## src/rtl/mem_arbiter_pkg.sv

```systemverilog
// Shared types for the mem_arbiter block: data width, FSM state encoding and access opcode.
package mem_arbiter_pkg;

  localparam int unsigned XLEN = 32;

  // Legacy state encodings; the enum below is bound to them so both views agree.
  localparam logic [1:0] ST_IDLE = 2'd0;
  localparam logic [1:0] ST_MEM  = 2'd1;
  localparam logic [1:0] ST_RESP = 2'd2;

  typedef enum logic [1:0] {
    StIdle = ST_IDLE,
    StMem  = ST_MEM,
    StResp = ST_RESP
  } mem_arb_state_t;

  typedef enum logic {
    OpRead  = 1'b0,
    OpWrite = 1'b1
  } opcode_t;

  // Value of last_gnt meaning "debug loader was granted last".
  localparam logic GNT_DEBUG = 1'b1;

endpackage

```

## src/rtl/mem_arbiter_if.sv

```systemverilog
// Bus bundle for mem_arbiter: core and debug request ports, response and memory side.
interface mem_arbiter_if;
  import mem_arbiter_pkg::*;

  logic              c_req;
  logic              c_we;
  logic [XLEN-1:0]   c_addr;
  logic [XLEN-1:0]   c_wdata;
  logic [XLEN/8-1:0] c_be;
  logic              c_done;

  logic              d_req;
  logic              d_we;
  logic [XLEN-1:0]   d_addr;
  logic [XLEN-1:0]   d_wdata;
  logic [XLEN/8-1:0] d_be;
  logic              d_done;

  logic [XLEN-1:0]   rdata;
  logic              err;

  logic              mem_en;
  logic              mem_we;
  logic [XLEN-1:0]   mem_addr;
  logic [XLEN-1:0]   mem_wdata;
  logic [XLEN/8-1:0] mem_be;
  logic [XLEN-1:0]   mem_rdata;
  logic              mem_ready;

  // Arbiter view.
  modport slave (
    input  c_req, c_we, c_addr, c_wdata, c_be,
    input  d_req, d_we, d_addr, d_wdata, d_be,
    output c_done, d_done, rdata, err,
    output mem_en, mem_we, mem_addr, mem_wdata, mem_be,
    input  mem_rdata, mem_ready
  );

  // Requester / memory environment view.
  modport master (
    output c_req, c_we, c_addr, c_wdata, c_be,
    output d_req, d_we, d_addr, d_wdata, d_be,
    input  c_done, d_done, rdata, err,
    input  mem_en, mem_we, mem_addr, mem_wdata, mem_be,
    output mem_rdata, mem_ready
  );

endinterface

```

## src/rtl/mem_arbiter_rr_arbiter2.sv

```systemverilog
// Two-way round-robin pick: a sole requester wins; on a tie the one not granted last wins.
// Bit 0 is the core, bit 1 the debug loader; last_gnt=1 means debug won last.
module rr_arbiter2 (
  input  logic [1:0] req,
  input  logic       last_gnt,
  output logic [1:0] gnt
);

  // Pass a single request through; break ties against the previous winner.
  always_comb begin
    gnt = req;
    if (req == 2'b11) begin
      gnt = last_gnt ? 2'b01 : 2'b10;
    end
  end

endmodule

```

## src/rtl/mem_arbiter.sv

```systemverilog
// Memory arbiter between a core port and a debug-loader port, one access at a time
// (IDLE -> MEM -> RESP). Define MEM_ARBITER_DEBUG_PORT_EN to enable the debug port with
// round-robin arbitration; without it the debug inputs are ignored and the core always wins.
module mem_arbiter
  import mem_arbiter_pkg::*;
#(
  parameter int unsigned TIMEOUT_CYCLES = 16
) (
  input logic          clk,
  input logic          reset,
  mem_arbiter_if.slave bus
);

  localparam int unsigned     CntW    = $clog2(TIMEOUT_CYCLES + 1);
  localparam logic [CntW-1:0] CntLast = CntW'(TIMEOUT_CYCLES - 1);

  mem_arb_state_t    state_q, state_d;
  logic [CntW-1:0]   cnt_q, cnt_d;
  opcode_t           op_q;
  logic [XLEN-1:0]   addr_q;
  logic [XLEN-1:0]   wdata_q;
  logic [XLEN/8-1:0] be_q;
  logic [XLEN-1:0]   rdata_q;
  logic              err_q;

  logic grant_valid;
  logic grant_dbg;
  logic grant_evt;
  logic timeout;

  assign grant_evt = (state_q == StIdle) && grant_valid;
  assign timeout   = (state_q == StMem) && !bus.mem_ready && (cnt_q == CntLast);

`ifdef MEM_ARBITER_DEBUG_PORT_EN
  logic [1:0] rr_gnt;
  logic       last_gnt_q;

  rr_arbiter2 u_rr_arbiter2 (
    .req      ({bus.d_req, bus.c_req}),
    .last_gnt (last_gnt_q),
    .gnt      (rr_gnt)
  );

  assign grant_valid = |rr_gnt;
  assign grant_dbg   = rr_gnt[1];

  // Record the winner on the grant edge; it also selects whose done fires in RESP.
  always_ff @(posedge clk or posedge reset) begin
    if (reset) begin
      last_gnt_q <= GNT_DEBUG;
    end else if (grant_evt) begin
      last_gnt_q <= grant_dbg;
    end
  end

  assign bus.c_done = (state_q == StResp) && (last_gnt_q != GNT_DEBUG);
  assign bus.d_done = (state_q == StResp) && (last_gnt_q == GNT_DEBUG);
`else
  logic unused_dbg;
  assign unused_dbg = ^{bus.d_req, bus.d_we, bus.d_addr, bus.d_wdata, bus.d_be};

  assign grant_valid = bus.c_req;
  assign grant_dbg   = 1'b0;
  assign bus.c_done  = (state_q == StResp);
  assign bus.d_done  = 1'b0;
`endif

  // Next-state and wait-counter logic.
  always_comb begin
    state_d = state_q;
    cnt_d   = cnt_q;
    unique case (state_q)
      StIdle: begin
        if (grant_valid) begin
          state_d = StMem;
          cnt_d   = '0;
        end
      end
      StMem: begin
        if (bus.mem_ready || timeout) begin
          state_d = StResp;
        end else begin
          cnt_d = cnt_q + CntW'(1);
        end
      end
      StResp: begin
        state_d = StIdle;
      end
      default: begin
        state_d = StIdle;
      end
    endcase
  end

  // State and wait counter registers.
  always_ff @(posedge clk or posedge reset) begin
    if (reset) begin
      state_q <= StIdle;
      cnt_q   <= '0;
    end else begin
      state_q <= state_d;
      cnt_q   <= cnt_d;
    end
  end

  // Latch the winner's request so the memory side stays stable for all of MEM.
  always_ff @(posedge clk or posedge reset) begin
    if (reset) begin
      op_q    <= OpRead;
      addr_q  <= '0;
      wdata_q <= '0;
      be_q    <= '0;
    end else if (grant_evt) begin
      if (grant_dbg) begin
        op_q    <= opcode_t'(bus.d_we);
        addr_q  <= bus.d_addr;
        wdata_q <= bus.d_wdata;
        be_q    <= bus.d_be;
      end else begin
        op_q    <= opcode_t'(bus.c_we);
        addr_q  <= bus.c_addr;
        wdata_q <= bus.c_wdata;
        be_q    <= bus.c_be;
      end
    end
  end

  // Capture the response; rdata/err hold until the next completion or timeout.
  always_ff @(posedge clk or posedge reset) begin
    if (reset) begin
      rdata_q <= '0;
      err_q   <= 1'b0;
    end else if ((state_q == StMem) && bus.mem_ready) begin
      rdata_q <= bus.mem_rdata;
      err_q   <= 1'b0;
    end else if (timeout) begin
      rdata_q <= '0;
      err_q   <= 1'b1;
    end
  end

  assign bus.mem_en    = (state_q == StMem);
  assign bus.mem_we    = (state_q == StMem) && (op_q == OpWrite);
  assign bus.mem_addr  = addr_q;
  assign bus.mem_wdata = wdata_q;
  assign bus.mem_be    = be_q;
  assign bus.rdata     = rdata_q;
  assign bus.err       = err_q;

endmodule

```

## src/flat_wrapper.sv

```systemverilog
// flat-port wrapper written by rule: the top's interface ports become plain ports
module mem_arbiter_flat import mem_arbiter_pkg::*;
#(
  parameter int unsigned TIMEOUT_CYCLES = 16
)
  (clk, reset, bus_c_req, bus_c_we, bus_c_addr, bus_c_wdata, bus_c_be, bus_d_req, bus_d_we, bus_d_addr, bus_d_wdata, bus_d_be, bus_c_done, bus_d_done, bus_rdata, bus_err, bus_mem_en, bus_mem_we, bus_mem_addr, bus_mem_wdata, bus_mem_be, bus_mem_rdata, bus_mem_ready);
  mem_arbiter_if bus_i ();
  input logic clk;
  input logic reset;
  input wire logic [$bits(bus_i.c_req)-1:0] bus_c_req;
  input wire logic [$bits(bus_i.c_we)-1:0] bus_c_we;
  input wire logic [$bits(bus_i.c_addr)-1:0] bus_c_addr;
  input wire logic [$bits(bus_i.c_wdata)-1:0] bus_c_wdata;
  input wire logic [$bits(bus_i.c_be)-1:0] bus_c_be;
  input wire logic [$bits(bus_i.d_req)-1:0] bus_d_req;
  input wire logic [$bits(bus_i.d_we)-1:0] bus_d_we;
  input wire logic [$bits(bus_i.d_addr)-1:0] bus_d_addr;
  input wire logic [$bits(bus_i.d_wdata)-1:0] bus_d_wdata;
  input wire logic [$bits(bus_i.d_be)-1:0] bus_d_be;
  output wire logic [$bits(bus_i.c_done)-1:0] bus_c_done;
  output wire logic [$bits(bus_i.d_done)-1:0] bus_d_done;
  output wire logic [$bits(bus_i.rdata)-1:0] bus_rdata;
  output wire logic [$bits(bus_i.err)-1:0] bus_err;
  output wire logic [$bits(bus_i.mem_en)-1:0] bus_mem_en;
  output wire logic [$bits(bus_i.mem_we)-1:0] bus_mem_we;
  output wire logic [$bits(bus_i.mem_addr)-1:0] bus_mem_addr;
  output wire logic [$bits(bus_i.mem_wdata)-1:0] bus_mem_wdata;
  output wire logic [$bits(bus_i.mem_be)-1:0] bus_mem_be;
  input wire logic [$bits(bus_i.mem_rdata)-1:0] bus_mem_rdata;
  input wire logic [$bits(bus_i.mem_ready)-1:0] bus_mem_ready;
  assign bus_i.c_req = bus_c_req;
  assign bus_i.c_we = bus_c_we;
  assign bus_i.c_addr = bus_c_addr;
  assign bus_i.c_wdata = bus_c_wdata;
  assign bus_i.c_be = bus_c_be;
  assign bus_i.d_req = bus_d_req;
  assign bus_i.d_we = bus_d_we;
  assign bus_i.d_addr = bus_d_addr;
  assign bus_i.d_wdata = bus_d_wdata;
  assign bus_i.d_be = bus_d_be;
  assign bus_c_done = bus_i.c_done;
  assign bus_d_done = bus_i.d_done;
  assign bus_rdata = bus_i.rdata;
  assign bus_err = bus_i.err;
  assign bus_mem_en = bus_i.mem_en;
  assign bus_mem_we = bus_i.mem_we;
  assign bus_mem_addr = bus_i.mem_addr;
  assign bus_mem_wdata = bus_i.mem_wdata;
  assign bus_mem_be = bus_i.mem_be;
  assign bus_i.mem_rdata = bus_mem_rdata;
  assign bus_i.mem_ready = bus_mem_ready;
  mem_arbiter #(.TIMEOUT_CYCLES(TIMEOUT_CYCLES)) u_core (.clk(clk), .reset(reset), .bus(bus_i));
endmodule
```

## config.mk

```make
export PLATFORM = asap7
export DESIGN_NAME = mem_arbiter_flat
export DESIGN_NICKNAME = d
export VERILOG_FILES = /design/src/rtl/mem_arbiter_pkg.sv /design/src/rtl/mem_arbiter_if.sv /design/src/rtl/mem_arbiter_rr_arbiter2.sv /design/src/rtl/mem_arbiter.sv /design/src/flat_wrapper.sv
export SDC_FILE = /design/constraint.sdc
export NUM_CORES = 1
export LEC_CHECK = 0
export CELL_PAD_IN_SITES_DETAIL_PLACEMENT = 0
export CELL_PAD_IN_SITES_GLOBAL_PLACEMENT = 2
export CORE_UTILIZATION = 41
export CORNER = BC
export DETAILED_ROUTE_END_ITERATION = 16
export DONT_BUFFER_PORTS = 1
export GPL_TIMING_DRIVEN = 0
export PLACE_DENSITY = 0.92
export SYNTH_ARGS = -nofsm -noshare
export SYNTH_HDL_FRONTEND = slang
export SYNTH_SLANG_ARGS = --single-unit
```

## constraint.sdc

```tcl
# times in ps, capacitances in fF
create_clock -name clk -period 380 [get_ports clk]
set_input_delay 19 -clock clk [delete_from_list [all_inputs] [get_ports clk]]
set_output_delay 19 -clock clk [all_outputs]
set_load 3 [all_outputs]
```

# == Word-level counts from Yosys, hierarchy flattened ==
# Index checks and enable logic that the tools add are counted.
# totals
in_bits,175
word_cells,37
out_inout_bits,105
reg_bits,109
# op_classes
mux,10
add_sub_neg,1
eq_ne,6
n_reduce_logical,12
# ops
op,n
32-bit 2-to-1 mux,2
5-bit 2-to-1 mux,2
5-bit one-hot mux with 2 select lines,1
"5-bit by 1-bit adder with 5-bit output, second input constant",1
"5-bit by 4-bit == test with 1-bit output, second input constant",1
1-bit logical AND,5
2-bit 2-to-1 mux,2
"2-bit != test, second input constant",2
2-bit one-hot mux with 2 select lines,1
2-bit nonzero test,2
3-bit AND reduction,1
"2-bit by 1-bit == test with 1-bit output, second input constant",1
"2-bit == test, second input constant",1
2-bit zero test,1
1-bit 2-to-1 mux,2
"2-bit by 1-bit != test with 1-bit output, second input constant",1
2-bit AND reduction,1
1-bit zero test,1
1-bit logical OR,1

# == Logic depth before layout (Yosys ltp) ==
# Gate-level depths: netlist of run 1.
# depth
depth_word,6
depth_mapped,7
ltp_nobuf,5

# == Worst setup path after synthesis of run 1 ==
# No wires, ideal clock.
# synth_timing
path_type,register to register
from,reg u_core.state_q[1]
to,reg u_core.op_q
t_required_ps,365.4
path_stages_with_launch,8
synth_period_minus_slack_ps,168.7
path_buffers,3
arrival_ps,154.1
setup_ps,14.6
setup_slack_ps,211.3
path_cell_list,DFFASRHQNx1 INVx1 OR3x1 BUFx3 BUFx6f BUFx6f NAND2x1 OA21x2
# synth_via
elab_chain_len,2
# synth_rtl
element,line,source
start: declaration,mem_arbiter.sv:17,"mem_arb_state_t state_q, state_d;"
start signal: assignment,mem_arbiter.sv:98,state_q <= StIdle;
start signal: assignment,mem_arbiter.sv:101,state_q <= state_d;
2-bit zero test,mem_arbiter.sv:31,assign grant_evt = (state_q == StIdle) && grant_valid;
1-bit logical AND,mem_arbiter.sv:31,
end signal: assignment,mem_arbiter.sv:109,op_q <= OpRead;
end signal: assignment,mem_arbiter.sv:115,op_q <= opcode_t'(bus.d_we);
end signal: assignment,mem_arbiter.sv:120,op_q <= opcode_t'(bus.c_we);
end: declaration,mem_arbiter.sv:19,opcode_t op_q;
# Every way passes these cells.
# A chain may end at the register's enable or synchronous reset.

# == Final worst setup path of run 1 ==
# layout_timing
from,reg u_core.state_q[0]
to,out bus_mem_en
# layout_via
elab_chain_len,1
# layout_rtl
element,line,source
2-bit by 1-bit == test with 1-bit output,mem_arbiter.sv:142,assign bus.mem_en = (state_q == StMem);
end: declaration,flat_wrapper.sv:24,output wire logic [$bits(bus_i.mem_en)-1:0] bus_mem_en;
# Every way passes these cells.

==> reports/metrics.cfg, run 1 <==
[status]
status = finished, violations left
violations = negative hold slack

[floorplan]
start_util = 0.421
io_pins = 280
dieHeight_um = 15.0
num_rows = 47
core_area_um2 = 164
die-area_um2 = 225
die_w_um = 15.0

[synthesis]
synthCells = 450
syn_area_um2 = 69.2
synth_fa_ha_area_frac = 0
synth_comb_area_leader = compound AO/OA/AOI/OAI gates
ys_seq_elements = 109
synth-compound-area-share = 0.177
synth_simple_gate_area_frac = 0.111
ys_seq_area_frac = 0.597
post_synth_xor_area_fraction = 0
async_reset_ff_frac = 1.00
synth_cell_type_count = 26
yosysWarnings = 1
avgSynthCellArea_um2 = 0.154
synthFlopType = DFFASRHQNx1

[power]
pwr-share-seq = 0.400
pwr-share-comb = 0.475
power.switching_uw = 781
p_leak_uw = 0.0467
total_power_uw = 2050
p_int_uw = 1270
vdd_drop_max_uv = 4940
p_per_area_nw_per_um2 = 20300
clock_power_share = 0.125
switching_share = 0.381

[clocking]
path_clk_slew_ps = 23
ctsLongestPathBuffers = 2
root_buffer = BUFx4
cts.sinks = 109
htreeDepth = 3
cts_tree = done
clk_latency_ps = 49
cts_made_buffers = 9

[timing]
rsz0062_at_grt = false
slew_headroom = 0.657
fmax_mhz = 4960
timing.hold.ws_ps = -6.88
setup_tns_ps = 0
period_share = 0.531
setup_slack_ps = 178
finalHoldViolations = 11
finalClockSkew_ps = 2.69
drv_slew = 0
tightest_slew_ps = 110
finalCriticalPeriod_ps = 202
finalSetupViolations = 0

[worst_setup_path]
start_kind = flip-flop
cp-end-kind = output pin
arrival_ps = 183
worstPathRequired_ps = 361
path_class = flip-flop to output pin
critPathMaxFanout = 10

[route]
num_vias = 5837
wl_um = 1790
viasPerCell = 6.03
wl_per_cell_um = 1.85
ant_nets = 0
drt_iter0_markers = 99
drtPass1Iterations = 4
drc_errors = 0

[cells_and_area]
layout_commonest_cell = BUFx2
layout.nets = 1044
num-fill-cells = 729
area_growth_syn_to_layout_pct = 45.9
diodes = 0
layout_common_cells = BUFx2 (310), INVx1 (110), DFFASRHQNx1 (109), TIEHIx1 (109)
drive_gt1_frac = 0.483

[global_route]
use_m4 = 0.0348
grt_pass1_vias = 5021
grt_pass1_wl_um = 2450
grt.overflow.total = 0
grt-busiest-layer = M2
m3_usage = 0.167
m2_usage = 0.168
grt_use_total = 0.0848
grt_max_degree = 45

[placed_design]
place.gp.congestion = 0.568
dp_slack_ps = 197
hpwl_um = 1120
io_buffers = 0

[min_path]
min-delay-path-class = input port to flip-flop

[job]
drv_cap = 0

[metrics by stage]
step	util	instance area, um2	hold slack [ps]	std cells
2_1_floorplan	-	73.9	23.5	558
3_3_place_gp	0.466	76.6	23.7	652
3_5_place_dp	0.470	77.3	23.8	654
4_1_cts	0.542	89.1	-32.0	806
5_1_grt	0.614	101	-10.0	968
6_report	0.614	101	-6.88	968
[state kept, by name, indices dropped and copies added, names as in the netlist]
name                  cells
u_core.bus.err            1
u_core.state_q            2
u_core.cnt_q              5
u_core.bus.rdata         32
u_core.bus.mem_wdata     32
u_core.op_q               1
u_core.bus.mem_addr      32
u_core.bus.mem_be         4
[per-layer routing]
layer	wire length (um)	share of wire	vias up
M1	-	-	2130
M2	565	0.32	3077
M3	894	0.50	489
M4	200	0.11	141
M5	130	0.073	0
M6	0	0	0
M7	0	0	-
[layout make-up]
class | count | area, um2 | area share
repair buffers | 300 | 22.4 | 0.222
multi-input cells | 197 | 19.9 | 0.197
flip-flops and latches | 109 | 41.3 | 0.409
clock inverters | 4 | 0.335 | 0.00332
plain buffers | 29 | 2.89 | 0.0286
tie cells | 110 | 4.81 | 0.0477
well taps | 94 | 2.74 | 0.0272
clock buffers | 12 | 1.56 | 0.0155
inverters | 113 | 5.00 | 0.0496
[logic make-up after synthesis]
group                  Yosys count
buffers and inverters          142
AOI/OAI and AO/OA              113
DFF                            109
and+or+nand+nor                 84
other                            2
[critical path, cell delays in order (launching register included)]
cell	delay [ps]
DFFASRHQNx1	48
INVx1	16
NAND2x1	21
INVx3	16
BUFx2	31
[cell usage after synthesis (2+ instances only)]
library cell | instances | area [um2]
AO21x1 | 2 | 0.175
AO32x1 | 33 | 3.85
BUFx2 | 12 | 0.875
BUFx3 | 8 | 0.700
BUFx6f | 9 | 1.31
DFFASRHQNx1 | 109 | 41.3
INVx1 | 111 | 4.86
NAND2x1 | 71 | 6.21
NOR2x1 | 3 | 0.262
OA21x2 | 71 | 7.25
OAI21x1 | 3 | 0.350
OR3x1 | 4 | 0.350
[final timing paths]
kind,slack [ps],end,from,cells after the start
max,178,bus_mem_en,u_core.state_q[0],4
min,-7,u_core.bus.mem_addr[25],bus_c_addr[25],3
max reg2reg,180,u_core.bus.mem_addr[9],u_core.state_q[1],8
min reg2reg,41,u_core.cnt_q[4],u_core.cnt_q[4],1
max in group asynchronous,305,u_core.bus.mem_wdata[28],reset,5
min in group asynchronous,9,u_core.bus.mem_addr[24],reset,4
[power groups by stage]
stage	Clock, uW	Sequential, uW	Combinational (uW)
2_1_floorplan	0	820	657
3_3_place_gp	0	832	715
4_1_cts	259	816	870
5_1_grt	272	829	1010
3_5_place_dp	0	829	723
6_report	257	819	972
[repair_timing]
item                      4_1_cts  5_1_grt
setup buffers                   0        0
hold buffers                  136      162
hold endpoints to repair      141      141
gates resized for setup         0        0
No activity file was read; power rests on OpenSTA's default activity.
==> run 2: changes to the inputs <==
--- a/config.mk
+++ b/config.mk
@@ -7,12 +7,12 @@
 export LEC_CHECK = 0
 export CELL_PAD_IN_SITES_DETAIL_PLACEMENT = 0
 export CELL_PAD_IN_SITES_GLOBAL_PLACEMENT = 2
-export CORE_UTILIZATION = 41
+export CORE_UTILIZATION = 34
 export CORNER = BC
 export DETAILED_ROUTE_END_ITERATION = 16
 export DONT_BUFFER_PORTS = 1
 export GPL_TIMING_DRIVEN = 0
-export PLACE_DENSITY = 0.92
+export PLACE_DENSITY = 0.82
 export SYNTH_ARGS = -nofsm -noshare
 export SYNTH_HDL_FRONTEND = slang
 export SYNTH_SLANG_ARGS = --single-unit
==> constraint.sdc (replaced) <==
# times in ps, capacitances in fF
create_clock -name clk -period 170 [get_ports clk]
set_input_delay 8.5 -clock clk [delete_from_list [all_inputs] [get_ports clk]]
set_output_delay 8.5 -clock clk [all_outputs]
set_load 3 [all_outputs]
==> reports/metrics.cfg, run 2 (same netlist as run 1, synthesis figures left out) <==
[clocking]
cts_tree = done
cts.sinks = 109  ; unchanged
clk_latency_ps = 50  ; about the same
ctsLongestPathBuffers = 2  ; unchanged
path_clk_slew_ps = 24  ; about the same
cts_made_buffers = 9  ; unchanged
root_buffer = BUFx4
htreeDepth = 3  ; unchanged

[floorplan]
die_w_um = 16.3  ; +8.5%
io_pins = 280  ; unchanged
die-area_um2 = 264  ; +18%
dieHeight_um = 16.3  ; +8.5%
core_area_um2 = 199  ; +21%
num_rows = 52  ; +11%
start_util = 0.347  ; -0.0737

[cells_and_area]
area_growth_syn_to_layout_pct = 54.7
fin_area_um2 = 107  ; +6.0%
final_util = 0.537  ; -0.0770
layout.nets = 1078  ; +3.3%
drive_gt1_frac = 0.532  ; +0.0491
layout_commonest_cell = BUFx2
layout_common_cells = BUFx2 (321), INVx1 (109), DFFASRHQNx1 (109), TIEHIx1 (109), OA21x2 (71)
diodes = 0  ; unchanged
num-fill-cells = 871  ; +19%

[timing]
finalSetupViolations = 62  ; +62
timing.hold.ws_ps = -28.8  ; -21.9 ps
finalClockSkew_ps = 3.55  ; +0.867 ps
setup_slack_ps = -8.07  ; -186 ps
tightest_slew_ps = 84.8  ; -25.0 ps
finalHoldViolations = 101  ; +90
rsz0062_at_grt = true
setup_tns_ps = -210  ; -210 ps
finalCriticalPeriod_ps = 178
fmax_mhz = 5620
drv_slew = 0  ; unchanged
slew_headroom = 0.735  ; +0.0782
period_share = 1.05

[power]
p_per_area_nw_per_um2 = 41200  ; +100%
p_int_uw = 2640  ; +110%
pwr-share-seq = 0.423  ; +0.023
power.switching_uw = 1770  ; +130%
clock_power_share = 0.128  ; +0.003
p_leak_uw = 0.0525  ; +12%
pwr-share-comb = 0.449  ; -0.026
vdd_drop_max_uv = 8840  ; +79%
switching_share = 0.401  ; +0.0199

[worst_setup_path]
timing.rr.start = u_core.state_q[0]
cpMostUsedCell = BUFx12f
crit_buf_inv = 4  ; +1
critPathTopFamily = buffers and inverters
cp-end-kind = flip-flop
start_kind = flip-flop
worst_r2r_path_depth = 7  ; -1
path_cells = INVx2 -> OR3x1 -> BUFx6f -> BUFx12f -> BUFx12f -> NAND2x2 -> OA21x2
cpMaxStageDelayCell = DFFASRHQNx1
worstPathRequired_ps = 210  ; -151 ps
critPathMaxFanout = 8  ; -2
path_class = flip-flop to flip-flop
reg2reg_to = u_core.bus.mem_addr[10]
rrSetupSlack_ps = -8  ; -188 ps
arrival_ps = 218  ; +35 ps
max_stage_delay_ps = 50  ; +2 ps

[route]
drt_iter0_markers = 161  ; +63%
drc_errors = 0  ; unchanged
wl_per_cell_um = 1.91  ; +3.0%
num_vias = 5951  ; +2.0%
ant_nets = 0  ; unchanged
viasPerCell = 5.88  ; -2.5%
wl_um = 1930  ; +7.6%
drtPass1Iterations = 4  ; unchanged

[job]
drv_cap = 0  ; unchanged

[global_route]
grt.overflow.total = 0  ; unchanged
grt_use_total = 0.0773  ; -0.00747
grt_pass1_wl_um = 2610  ; +6.5%
grt_max_degree = 43  ; -4.4%
grt_pass1_vias = 5207  ; +3.7%

[placed_design]
dp_slack_ps = -14.6  ; -212 ps
place.gp.congestion = 0.569  ; +0.21%
hpwl_um = 1160  ; +3.4%
io_buffers = 0  ; unchanged
dpl_cell_area_um2 = 77.9  ; +0.79%

[status]
status = finished, violations left
violations = negative hold slack, negative setup slack

[min_path]
min-delay-path-class = input port to flip-flop
hold_path_end = u_core.bus.mem_wdata[12]
min_from = bus_c_wdata[12]
whs_path_depth = 2  ; -1

## run 2: changes by cell type in the layout (fill, tap and decap cells not counted), sizes merged
cell	previous run	this run
BUF	341	374
CKINVDC	0	1
## run 2: area by class of cell
type,instances,area [um2],area share
Buffer,26,3.08,0.0288
Clock buffer,11,1.33,0.0124
Clock inverter,5,0.700,0.00654
Inverter,113,5.02,0.0469
Multi-Input combinational cell,197,21.5,0.201
Sequential cell,109,41.3,0.386
Tap cell,104,3.03,0.0283
Tie cell,110,4.81,0.0450
Timing Repair Buffer,337,26.2,0.245
## run 2: layer usage
metal	vias to the layer above	track usage	routed length [um]
M7	-	0	0
M1	2198	-	-
M6	0	0.00576	4
M4	153	0.0286	201
M2	3122	0.157	630
M3	474	0.153	955
M5	4	0.0397	136
## run 2: power by group through the flow
stage / sequential [uW] / clock, uW / combinational (uW)
global placement: 1850 / 0 / 1600
CTS: 1830 / 576 / 1810
finish: 1860 / 565 / 1980
detailed placement: 1850 / 0 / 1630
global route: 1880 / 599 / 2060
floorplan: 1830 / 0 / 1470
## run 2: timing repair
action / 4_1_cts / 5_1_grt
gates resized for setup: 23 / 26
hold endpoints to repair: 215 / 101
setup endpoints to repair: 99 / 104
setup buffers: 12 / 4
gates cloned: 4 / 3
pin swaps: 7 / 29
hold buffers: 141 / 170
## run 2: worst max path at each step
stage                               to         startpoint  slack [ps]  cells after the start
2_1_floorplan              u_core.op_q  u_core.state_q[1]           1                      7
3_3_place_gp   u_core.bus.mem_addr[10]  u_core.state_q[1]         -14                      7
3_5_place_dp   u_core.bus.mem_addr[18]  u_core.state_q[1]         -15                      7
4_1_cts         u_core.bus.mem_addr[2]  u_core.state_q[0]          -7                      7
5_1_grt         u_core.bus.mem_addr[8]  u_core.state_q[0]         -16                      7
6_report       u_core.bus.mem_addr[10]  u_core.state_q[0]          -8                      7
## run 2: metrics by stage
step	total power, uW	hold slack, ps	cells
after floorplan	3300	13.0	558
after global placement	3450	13.2	662
after detailed placement	3480	5.98	665
after CTS	4220	-33.3	836
after global routing	4540	-31.9	1012
final	4410	-28.8	1012
==> run 3: changes to the inputs <==
--- a/config.mk
+++ b/config.mk
@@ -11,6 +11,7 @@
 export CORNER = BC
 export DETAILED_ROUTE_END_ITERATION = 16
 export DONT_BUFFER_PORTS = 1
+export GPL_ROUTABILITY_DRIVEN = 0
 export GPL_TIMING_DRIVEN = 0
 export PLACE_DENSITY = 0.82
 export SYNTH_ARGS = -nofsm -noshare
==> constraint.sdc (replaced) <==
# times in ps, capacitances in fF
create_clock -name clk -period 170 [get_ports clk]
set_input_delay 17 -clock clk [delete_from_list [all_inputs] [get_ports clk]]
set_output_delay 17 -clock clk [all_outputs]
set_load 3 [all_outputs]
==> reports/metrics.cfg, run 3 (same netlist as run 1, synthesis figures left out) <==
[worst_setup_path]
max_stage_delay_ps = 50  ; about the same
cpMaxStageDelayCell = DFFASRHQNx1
path_cells = INVx2 -> OR3x1 -> BUFx6f -> BUFx12f -> BUFx6f -> BUFx12f -> NAND2x1 -> OA21x2
cp-end-kind = flip-flop
start_kind = flip-flop
arrival_ps = 219  ; about the same
worstPathRequired_ps = 207  ; -2 ps
critPathMaxFanout = 6  ; -2
path_class = flip-flop to flip-flop

[power]
vdd_drop_max_uv = 9340  ; +5.6%
p_leak_uw = 0.0568  ; +8.2%
pwr-share-comb = 0.464  ; +0.015
clock_power_share = 0.124  ; -0.004
pwr-share-seq = 0.412  ; -0.011
switching_share = 0.399  ; -0.00228
p_int_uw = 2740  ; +3.8%
power.switching_uw = 1820  ; +2.9%
p_per_area_nw_per_um2 = 41400  ; +0.53%

[timing]
finalClockSkew_ps = 3.45  ; -0.107 ps
finalHoldViolations = 0  ; -100%
finalCriticalPeriod_ps = 181  ; +3.33 ps
fmax_mhz = 5510  ; -1.8%
drv_slew = 0  ; unchanged
rsz0062_at_grt = true
slew_headroom = 0.738  ; +0.00355
timing.hold.ws_ps = 0.633  ; +29.4 ps
setup_slack_ps = -11.4  ; -3.33 ps
period_share = 1.07  ; +0.0196
finalSetupViolations = 80  ; +29%
tightest_slew_ps = 83.7  ; -1.14 ps

[cells_and_area]
multi_input_area_um2 = 22.3  ; +3.5%
area_growth_syn_to_layout_pct = 59.2
drive_gt1_frac = 0.549  ; +0.0168
register_area_um2 = 41.3  ; unchanged
fin_area_um2 = 110  ; +2.9%
num-fill-cells = 854  ; -2.0%
diodes = 0  ; unchanged
layout_common_cells = BUFx2 (316), INVx1 (109), DFFASRHQNx1 (109), TIEHIx1 (109), OA21x2 (71)
layout_commonest_cell = BUFx2
layout.nets = 1083  ; +0.46%

[route]
wl_um = 1960  ; +1.7%
drc_errors = 0  ; unchanged
num_vias = 6071  ; +2.0%
drt_iter0_markers = 155  ; -3.7%
viasPerCell = 5.97  ; +1.5%
wl_per_cell_um = 1.93  ; +1.2%
drtPass1Iterations = 4  ; unchanged
ant_nets = 0  ; unchanged

[clocking]
htreeDepth = 3  ; unchanged
cts.sinks = 109  ; unchanged
cts_tree = done
ctsLongestPathBuffers = 2  ; unchanged
cts_made_buffers = 9  ; unchanged
path_clk_slew_ps = 24  ; about the same
clk_latency_ps = 50  ; about the same
root_buffer = BUFx4

[job]
drv_cap = 0  ; unchanged

[floorplan]
io_pins = 280  ; unchanged
start_util = 0.347  ; unchanged
dieHeight_um = 16.3  ; unchanged
die-area_um2 = 264  ; unchanged
core_area_um2 = 199  ; unchanged
die_w_um = 16.3  ; unchanged
num_rows = 52  ; unchanged

[status]
violations = negative setup slack
status = finished, violations left

[global_route]
grt_pass1_wl_um = 2620  ; +0.38%
grt_pass1_vias = 5208  ; +0.019%
grt_use_total = 0.0776  ; +0.000264
grt.overflow.total = 0  ; unchanged
grt_max_degree = 43  ; unchanged

[placed_design]
dpl_cell_area_um2 = 77.9  ; unchanged
hpwl_um = 1160  ; unchanged
io_buffers = 0  ; unchanged

[min_path]
min-delay-path-class = input port to flip-flop

-- run 3: layer usage --
metal | up-vias | global-route usage | routed length (um)
M1 | 2208 | - | -
M2 | 3189 | 0.158 | 625
M3 | 502 | 0.154 | 986
M4 | 164 | 0.0274 | 195
M5 | 4 | 0.0399 | 147
M6 | 4 | 0.00576 | 4
M7 | - | 0 | 0
-- run 3: critical path, delay by kind of cell, from the launching register on --
kind / cells / cell delay, ps
AOI/OAI and AO/OA: 1 / 17
buffers and inverters: 5 / 68
DFF: 1 / 50
and+or+nand+nor: 2 / 31
-- run 3: area by class of cell --
class / count / area share
Clock buffer: 11 / 0.0121
Sequential cell: 109 / 0.375
Buffer: 26 / 0.0364
Tie cell: 110 / 0.0437
Tap cell: 104 / 0.0275
Timing Repair Buffer: 342 / 0.251
Clock inverter: 5 / 0.00636
Multi-Input combinational cell: 197 / 0.202
Inverter: 113 / 0.0456
-- run 3: power by group through the flow --
stage / Sequential [uW] / Clock, uW / Combinational (uW)
after floorplan: 1830 / 0 / 1470
final: 1880 / 564 / 2110
after detailed placement: 1850 / 0 / 1630
after global routing: 1900 / 599 / 2190
after global placement: 1850 / 0 / 1600
after CTS: 1830 / 576 / 1830
-- run 3: what timing repair did --
item,4_1_cts,5_1_grt
hold buffers,140,170
endpoints found under the setup margin,100,104
pin swaps,7,24
gates resized for setup,28,70
setup buffers,12,6
endpoints found under the hold margin,158,99
cloned,4,7
-- run 3: through the flow --
step	power, uW	setup TNS, ps	std cells	setup slack [ps]	utilization
6_report	4560	-385	1017	-11.4	0.552
5_1_grt	4690	-965	1017	-16.7	0.552
4_1_cts	4240	-504	835	-9.05	0.466
3_5_place_dp	3480	-776	665	-14.6	0.391
3_3_place_gp	3450	-719	662	-13.5	0.386
2_1_floorplan	3300	0	558	1.26	-
-- run 3: final timing paths --
check                                  start                  endpoint  slack, ps  cells past startpoint
min                         bus_mem_rdata[4]       u_core.bus.rdata[4]        0.6                      4
min in group asynchronous              reset   u_core.bus.mem_addr[31]         15                      6
min reg2reg                  u_core.cnt_q[4]           u_core.cnt_q[4]         45                      1
max in group asynchronous              reset  u_core.bus.mem_wdata[23]         73                      8
max reg2reg                u_core.state_q[0]   u_core.bus.mem_wdata[8]        -11                      8
max                        u_core.state_q[0]   u_core.bus.mem_wdata[8]        -11                      8
